$ cat src/rtl/ram_arbiter.sv
// ram_arbiter: round-robin arbiter between core and loader, sequencing one RAM access per 3 cycles
module ram_arbiter #(
  parameter int DATA_WIDTH = 16,
  parameter int ADDR_WIDTH = 8
) (
  input  logic                  clk,
  input  logic                  reset,
  input  logic                  req0_valid,
  input  logic                  req0_we,
  input  logic [ADDR_WIDTH-1:0] req0_addr,
  input  logic [DATA_WIDTH-1:0] req0_wdata,
  output logic                  req0_ready,
  output logic                  req0_done,
  input  logic                  req1_valid,
  input  logic                  req1_we,
  input  logic [ADDR_WIDTH-1:0] req1_addr,
  input  logic [DATA_WIDTH-1:0] req1_wdata,
  output logic                  req1_ready,
  output logic                  req1_done,
  output logic [DATA_WIDTH-1:0] rdata,
  output logic [DATA_WIDTH-1:0] ram_opcode,
  output logic [DATA_WIDTH-1:0] ram_operand,
  output logic [DATA_WIDTH-1:0] ram_write_data,
  output logic                  ram_read_enable,
  output logic                  ram_write_enable,
  input  logic [DATA_WIDTH-1:0] ram_read_data,
  output logic                  busy
);
  typedef enum logic [1:0] {IDLE, ACCESS, DONE} state_t;
  state_t state, state_n;
  logic last_grant, win_id, pick, any_req, we_q;
  logic [ADDR_WIDTH-1:0] addr_q;
  logic [DATA_WIDTH-1:0] wdata_q;
  logic [7:0] a8;
  assign any_req = req0_valid | req1_valid;
  // on contention the requester that did not win last time goes first
  assign pick = (req0_valid & req1_valid) ? ~last_grant : req1_valid;
  assign a8 = 8'(addr_q);
  assign busy = state != IDLE;
  always_comb begin
    state_n = state;
    req0_ready = 1'b0;
    req1_ready = 1'b0;
    req0_done = 1'b0;
    req1_done = 1'b0;
    ram_opcode = '0;
    ram_operand = '0;
    ram_write_data = '0;
    ram_read_enable = 1'b0;
    ram_write_enable = 1'b0;
    unique case (state)
      IDLE: begin
        if (any_req && !reset) begin
          state_n = ACCESS;
          req0_ready = ~pick;
          req1_ready = pick;
        end
      end
      ACCESS: begin
        state_n = DONE;
        ram_opcode = we_q ? DATA_WIDTH'({8'h31, a8}) : DATA_WIDTH'(16'h4200);
        ram_operand = we_q ? '0 : DATA_WIDTH'(a8);
        ram_write_data = we_q ? wdata_q : '0;
        ram_write_enable = we_q;
        ram_read_enable = ~we_q;
      end
      DONE: begin
        state_n = IDLE;
        req0_done = ~win_id;
        req1_done = win_id;
      end
      default: state_n = IDLE;
    endcase
  end
  always_ff @(posedge clk) begin
    if (reset) begin
      state <= IDLE;
      last_grant <= 1'b1;
      rdata <= '0;
    end else begin
      state <= state_n;
      if (state == IDLE && any_req) begin
        last_grant <= pick;
        win_id <= pick;
        we_q <= pick ? req1_we : req0_we;
        addr_q <= pick ? req1_addr : req0_addr;
        wdata_q <= pick ? req1_wdata : req0_wdata;
      end
      if (state == ACCESS && !we_q) rdata <= ram_read_data;
    end
  end
endmodule

$ cat config.mk
export PLATFORM = asap7
export DESIGN_NAME = ram_arbiter
export DESIGN_NICKNAME = d
export VERILOG_FILES = /design/src/rtl/ram_arbiter.sv
export SDC_FILE = /design/constraint.sdc
export NUM_CORES = 1
export LEC_CHECK = 0
export ABC_AREA = 0
export BUFFER_PORTS_ARGS = -buffer_cell BUFx2_ASAP7_75t_R
export CAP_MARGIN = 20
export CORE_ASPECT_RATIO = 1.1
export CORE_MARGIN = 1.5
export CORE_UTILIZATION = 47
export CORNER = WC
export DETAILED_ROUTE_END_ITERATION = 6
export PLACE_DENSITY = 0.81
export SLEW_MARGIN = 40
export SYNTH_ARGS = -nofsm -noshare
export SYNTH_HDL_FRONTEND = slang
export SYNTH_SLANG_ARGS = --single-unit
$ cat constraint.sdc
# times in ps, capacitances in fF
create_clock -name clk -period 540 [get_ports clk]
set_clock_uncertainty 20 [all_clocks]
set_input_delay 162 -clock clk [delete_from_list [all_inputs] [get_ports clk]]
set_output_delay 162 -clock clk [all_outputs]
set_load 5 [all_outputs]
==> flow_summary.ini, run 1 <==
[status]
outcome = finished, violations left
violations = negative setup slack

[worst_setup_path]
crit_type = register to output pin
reg2reg_slack_ps = 70
r2r_start = state[1]$_SDFFE_PP0P_
worst-path-max-fanout = 6
cp-end-kind = output pin
cp.arrival_ps = 395
startpoint = state[1]$_SDFFE_PP0P_
max_stage_delay_ps = 103
crit_end = ram_write_data[11]
cp_slowest_cell = DFFHQNx1
worst_path_most_repeated_cell = BUFx6f
rr_worst_depth = 8
crit_path_start_kind = register
crit_chain = INVx2 -> OR3x1 -> BUFx6f -> BUFx12f -> NOR2x2 -> BUFx6f
required_ps = 358
rr_endpoint = wdata_q[15]$_DFFE_PP_

[floorplanning]
pin_count = 141
start_util = 0.4823
die_w_um = 11.29
rows = 33
die_area_um2 = 136.7
core_um2 = 73.61
dieHeight_um = 12.12

[cts]
htreeDepth = 2
cts_tree = built
numCtsBuffers = 5
clkTransAtPathRegs_ps = 69
cts-root-buf = BUFx2
clkSinkCount = 45
cts_buffer_depth = 2
insertion_delay_ps = 84

[timing]
hold_viol = 0
timing.final.crit_period_ps = 576.8
post-route-period-util = 1.068
drv_slew = 0
finalSetupViolCount = 37
setup_ws_ps = -36.78
worstMarginPinSlew_ps = 140.8
fmax_ghz = 1.734
relSlewSlack = 0.5600
rsz0062_at_grt = true

[synthesis]
ys_types = 21
synth_top_cell_by_area = DFFHQNx1
yosys-top-cells-count = INVx1 (47), DFFHQNx1 (45), NOR2x1 (34)
ys_ff_latch = 45
synthCells = 303
async_reset_ff_frac = 0
synth_flop_cell = DFFHQNx1
synth.top_cells.by_area = DFFHQNx1 (37%), AO221x1 (10%), NOR2x1 (8.4%)
synth_most_common_cell = INVx1
yosysWarnings = 1
syn_area_um2 = 35.50
ys_seq_area_frac = 0.3696
synth_top_area_frac = 0.3696
avgSynthCellArea_um2 = 0.1172

[global_routing]
grt_max_degree = 27
grt-ovfl-total = 0
m2_usage = 0.1502
use_m4 = 0.03828
grt_pass1_vias = 2864
gr-usage-all-layers = 0.07958
top_usage_layer = M3
grtUsagem3 = 0.1598
grt_pass1_wl_um = 1387

[placement]
place_congestion = 0.5183
dpl-instance-area_um2 = 44.22
dp.cells = 469
dpl.hpwl_um = 695
port_buffers = 129

[drt]
wire_per_inst_um = 1.860
ant_nets = 0
drtIter0Drc = 64
drc = 0
wl_m3_um = 425
routedLengthm2_um = 303
drtPass1Iterations = 4
routed-wl-m4_um = 107
avgViaCountPerCell = 5.970
routed_wl_um = 919
vias = 2949

[final_layout]
regArea_um2 = 13.12
design_area_um2 = 50.78
nets = 497
area_growth_pct = 43.04
final_cell_count_no_fill = 494
multi_input_area_um2 = 17.23
n_antenna_cell = 0
drive_gt1_frac = 0.6425
num-fill-cells = 396

[run]
cap_violations = 0

[worst_hold_path]
hold_path.class = register to register

[power]
ir_drop_mv = 1.463
power.density_mw_per_mm2 = 5241
leakagePower_nw = 782.3
-- layout by cell type (no fill, tap or decap), drive strengths merged --
| cell type | count |
|---|---|
| AO221 | 25 |
| AO21 | 1 |
| OA211 | 16 |
| OR3 | 4 |
| OR2 | 16 |
| INV | 50 |
| TIELO | 11 |
| OA21 | 26 |
| BUF | 166 |
| OAI21 | 1 |
| NAND2 | 2 |
| AND2 | 26 |
| NOR2 | 34 |
| AND4 | 1 |
| AND3 | 4 |
| DFFHQN | 45 |
-- metal layers --
| layer | part of all wire | vias to the layer above |
|---|---|---|
| M4 | 0.12 | 85 |
| M7 | 0 | - |
| M1 | - | 1188 |
| M2 | 0.33 | 1466 |
| M3 | 0.46 | 210 |
| M6 | 0 | 0 |
| M5 | 0.089 | 0 |
-- layout make-up --
type	count	area share
tie	11	0.009475
inverter	50	0.04565
timing repair buffer	158	0.2854
clock buffer	8	0.02383
tap	66	0.03790
multi-input combinational	156	0.3394
sequential	45	0.2584
-- where the power goes --
group          internal, mW  switching [mW]  leakage, nW
logic                0.0475          0.0481          625
registers            0.0985          0.0120          134
clock network        0.0342          0.0252         23.1
-- registers in the layout, summed over array words and instances, names as in the netlist --
register    count
we_q            1
a8              8
rdata          16
last_grant      1
win_id          1
state           2
wdata_q        16
-- worst max-delay path, delay by kind of cell, from the launching register on --
kind | cells | cell delay (ps)
simple gates | 2 | 81
flops | 1 | 103
buf+inv | 4 | 123
-- metrics by stage --
step	utilization	hold WS [ps]	TNS (ps)	power [mW]	setup WS, ps
after floorplan	-	79.71	0	0.1758	6.024
after global placement	0.6007	86.66	0	0.1906	14.80
after detailed placement	0.6007	85.60	0	0.1916	13.17
after CTS	0.6659	84.95	-701.8	0.2614	-36.00
after global routing	0.6898	88.11	-1458	0.2747	-55.72
final	0.6898	85.96	-781.5	0.2662	-36.78
-- logic make-up (layout without fill, tap and decap cells) --
| kind of cell | Yosys count | in the layout | share of synthesized area |
|---|---|---|---|
| and+or+nand+nor | 87 | 87 | 0.2168 |
| buffers and inverters | 101 | 216 | 0.1766 |
| DFF | 45 | 45 | 0.3696 |
| AOI/OAI and AO/OA | 69 | 69 | 0.2357 |
| other | 1 | 11 | 0.001232 |
-- worst min-delay path by stage --
stage                           from                to  slack [ps]  cells past startpoint
finish              win_id$_DFFE_PP_  win_id$_DFFE_PP_          86                      2
detailed placement  win_id$_DFFE_PP_  win_id$_DFFE_PP_          86                      2
CTS                 win_id$_DFFE_PP_  win_id$_DFFE_PP_          85                      2
floorplan           win_id$_DFFE_PP_  win_id$_DFFE_PP_          80                      2
global route        win_id$_DFFE_PP_  win_id$_DFFE_PP_          88                      2
global placement      we_q$_DFFE_PP_    we_q$_DFFE_PP_          87                      2
-- what timing repair did --
item                                    in CTS  in global routing
pin swaps                                    4                  3
cloned                                       2                  0
setup buffers                               11                  4
endpoints found under the setup margin      41                 41
gates resized for setup                     87                 47
hold buffers                                 0                  0
Note: power is estimated with default switching activity, not from simulation.
==> inputs of run 2 (changes only) <==
--- a/config.mk
+++ b/config.mk
@@ -14,6 +14,7 @@
 export CORNER = WC
 export DETAILED_ROUTE_END_ITERATION = 6
 export PLACE_DENSITY = 0.81
+export REMOVE_ABC_BUFFERS = 1
 export SLEW_MARGIN = 40
 export SYNTH_ARGS = -nofsm -noshare
 export SYNTH_HDL_FRONTEND = slang
==> flow_summary.ini, run 2 (same netlist as run 1, synthesis figures left out) <==
[power]
leakagePower_nw = 699.4
ir_drop_mv = 1.973
seqPwrFrac = 0.437
swShare = 0.3311
pwr-share-clk = 0.203
switchingPower_mw = 0.08280
combinationalPowerShare = 0.360
total_power_mw = 0.2500
power.density_mw_per_mm2 = 5170
intPower_mw = 0.1665

[timing]
drv_slew = 0
fmax_ghz = 1.785
post-route-period-util = 1.037
tns_ps = -470.2
setup_ws_ps = -20.08
relSlewSlack = 0.5446
finalSetupViolCount = 33
hold_viol = 0
rsz0062_at_grt = true
worstMarginPinSlew_ps = 145.7
timing.final.crit_period_ps = 560.1

[worst_setup_path]
cp.arrival_ps = 378
crit_type = register to output pin
rr_endpoint = wdata_q[0]$_DFFE_PP_
cp_num_cells = 5
cp_slowest_cell = DFFHQNx1
crit_chain = INVx2 -> OR3x2 -> BUFx6f -> NOR2x1 -> BUFx3
worst-path-max-fanout = 6
crit_path_start_kind = register
critPathTopFamily = buffers and inverters
reg2reg_slack_ps = 103
cp.buffers_inverters = 3
r2r_start = state[1]$_SDFFE_PP0P_
cp-end-kind = output pin
rr_worst_depth = 7
required_ps = 358
max_stage_delay_ps = 99

[global_routing]
top_usage_layer = M2
use_m4 = 0.05502
grt_pass1_wl_um = 1399
gr-usage-all-layers = 0.08025
grtUsagem3 = 0.1465
grt_pass1_vias = 2820
grt-ovfl-total = 0
grt_max_degree = 27
m2_usage = 0.1599

[final_layout]
nets = 492
final_cell_mix = BUFx2 (113), INVx1 (47), DFFHQNx1 (45)
drive_gt1_frac = 0.6170
layout_commonest_cell = BUFx2
n_antenna_cell = 0
multi_input_area_um2 = 16.83
area_growth_pct = 36.22
num-fill-cells = 404
regArea_um2 = 13.12

[run]
cap_violations = 0

[cts]
cts-root-buf = BUFx2
cts_buffer_depth = 2
htreeDepth = 2
clkSinkCount = 45
cts_hold_buf = 0
numCtsBuffers = 5
clkTransAtPathRegs_ps = 67
cts_tree = built
insertion_delay_ps = 85

[floorplanning]
dieHeight_um = 12.12
pin_count = 141
start_util = 0.4823
die_area_um2 = 136.7
rows = 33
core_um2 = 73.61
die_w_um = 11.29

[worst_hold_path]
min_path_cells = 2
hold_start = win_id$_DFFE_PP_
hold_path_end = win_id$_DFFE_PP_
hold_path.class = register to register

[drt]
ant_nets = 0
avgViaCountPerCell = 5.955
drc = 0
wire_per_inst_um = 1.883
drtIter0Drc = 64
drtPass1Iterations = 4
routed_wl_um = 921
vias = 2912

[placement]
dpl.hpwl_um = 702.4
place_congestion = 0.5236
place_ws_ps = 10.65
port_buffers = 129

[status]
violations = negative setup slack
outcome = finished, violations left
[run 2: worst max-delay path by stage]
stage	start	to	slack [ps]
6_report	state[1]$_SDFFE_PP0P_	ram_write_data[7]	-20
5_1_grt	state[1]$_SDFFE_PP0P_	ram_write_data[2]	-36
4_1_cts	state[1]$_SDFFE_PP0P_	ram_write_data[1]	-23
3_5_place_dp	req0_valid	req0_ready	11
3_3_place_gp	req0_valid	req0_ready	12
2_1_floorplan	state[1]$_SDFFE_PP0P_	ram_opcode[12]	-163
[run 2: layout make-up]
cell class	instances	area share
clock inverters	1	0.001507
clock buffers	7	0.01899
well taps	66	0.03979
repair buffers	152	0.2641
inverters	50	0.04643
tie cells	11	0.009949
flip-flops and latches	45	0.2713
multi-input cells	157	0.3479
[run 2: per-layer routing]
layer  wire length, µm  up-vias
M4                 161       69
M3                 400      231
M5                  58        2
M1                   -     1180
M7                   0        -
M6                   0        0
M2                 300     1430
[run 2: worst reg2reg max path, stage delays in order (launching register included)]
cell      delay [ps]
DFFHQNx1          99
BUFx3             39
NAND2x2           18
OR3x1             53
INVx2             17
BUFx2             27
BUFx2             81
OA21x2            61
[run 2: power groups by stage]
stage	clock network, mW	logic, mW	registers, mW
after floorplan	0	0.0567	0.110
after global placement	0	0.0796	0.111
after detailed placement	0	0.0800	0.111
after CTS	0.0516	0.0868	0.108
after global routing	0.0536	0.0942	0.110
final	0.0507	0.0900	0.109
[run 2: per-stage QoR]
| step | std cells | instance area, µm² | hold slack, ps | util |
|---|---|---|---|---|
| floorplan | 262 | 31.90 | 79.76 | - |
| global placement | 469 | 44.16 | 84.14 | 0.5999 |
| global route | 489 | 48.36 | 90.67 | 0.6570 |
| finish | 489 | 48.36 | 86.01 | 0.6570 |
| detailed placement | 469 | 44.16 | 86.18 | 0.5999 |
| CTS | 487 | 47.04 | 85.34 | 0.6389 |
[run 2: what timing repair did]
item | 4_1_cts | 5_1_grt
pin swaps | 4 | 3
setup endpoints to repair | 40 | 41
gates resized for setup | 58 | 31
gates cloned | 3 | 0
setup buffers | 7 | 2
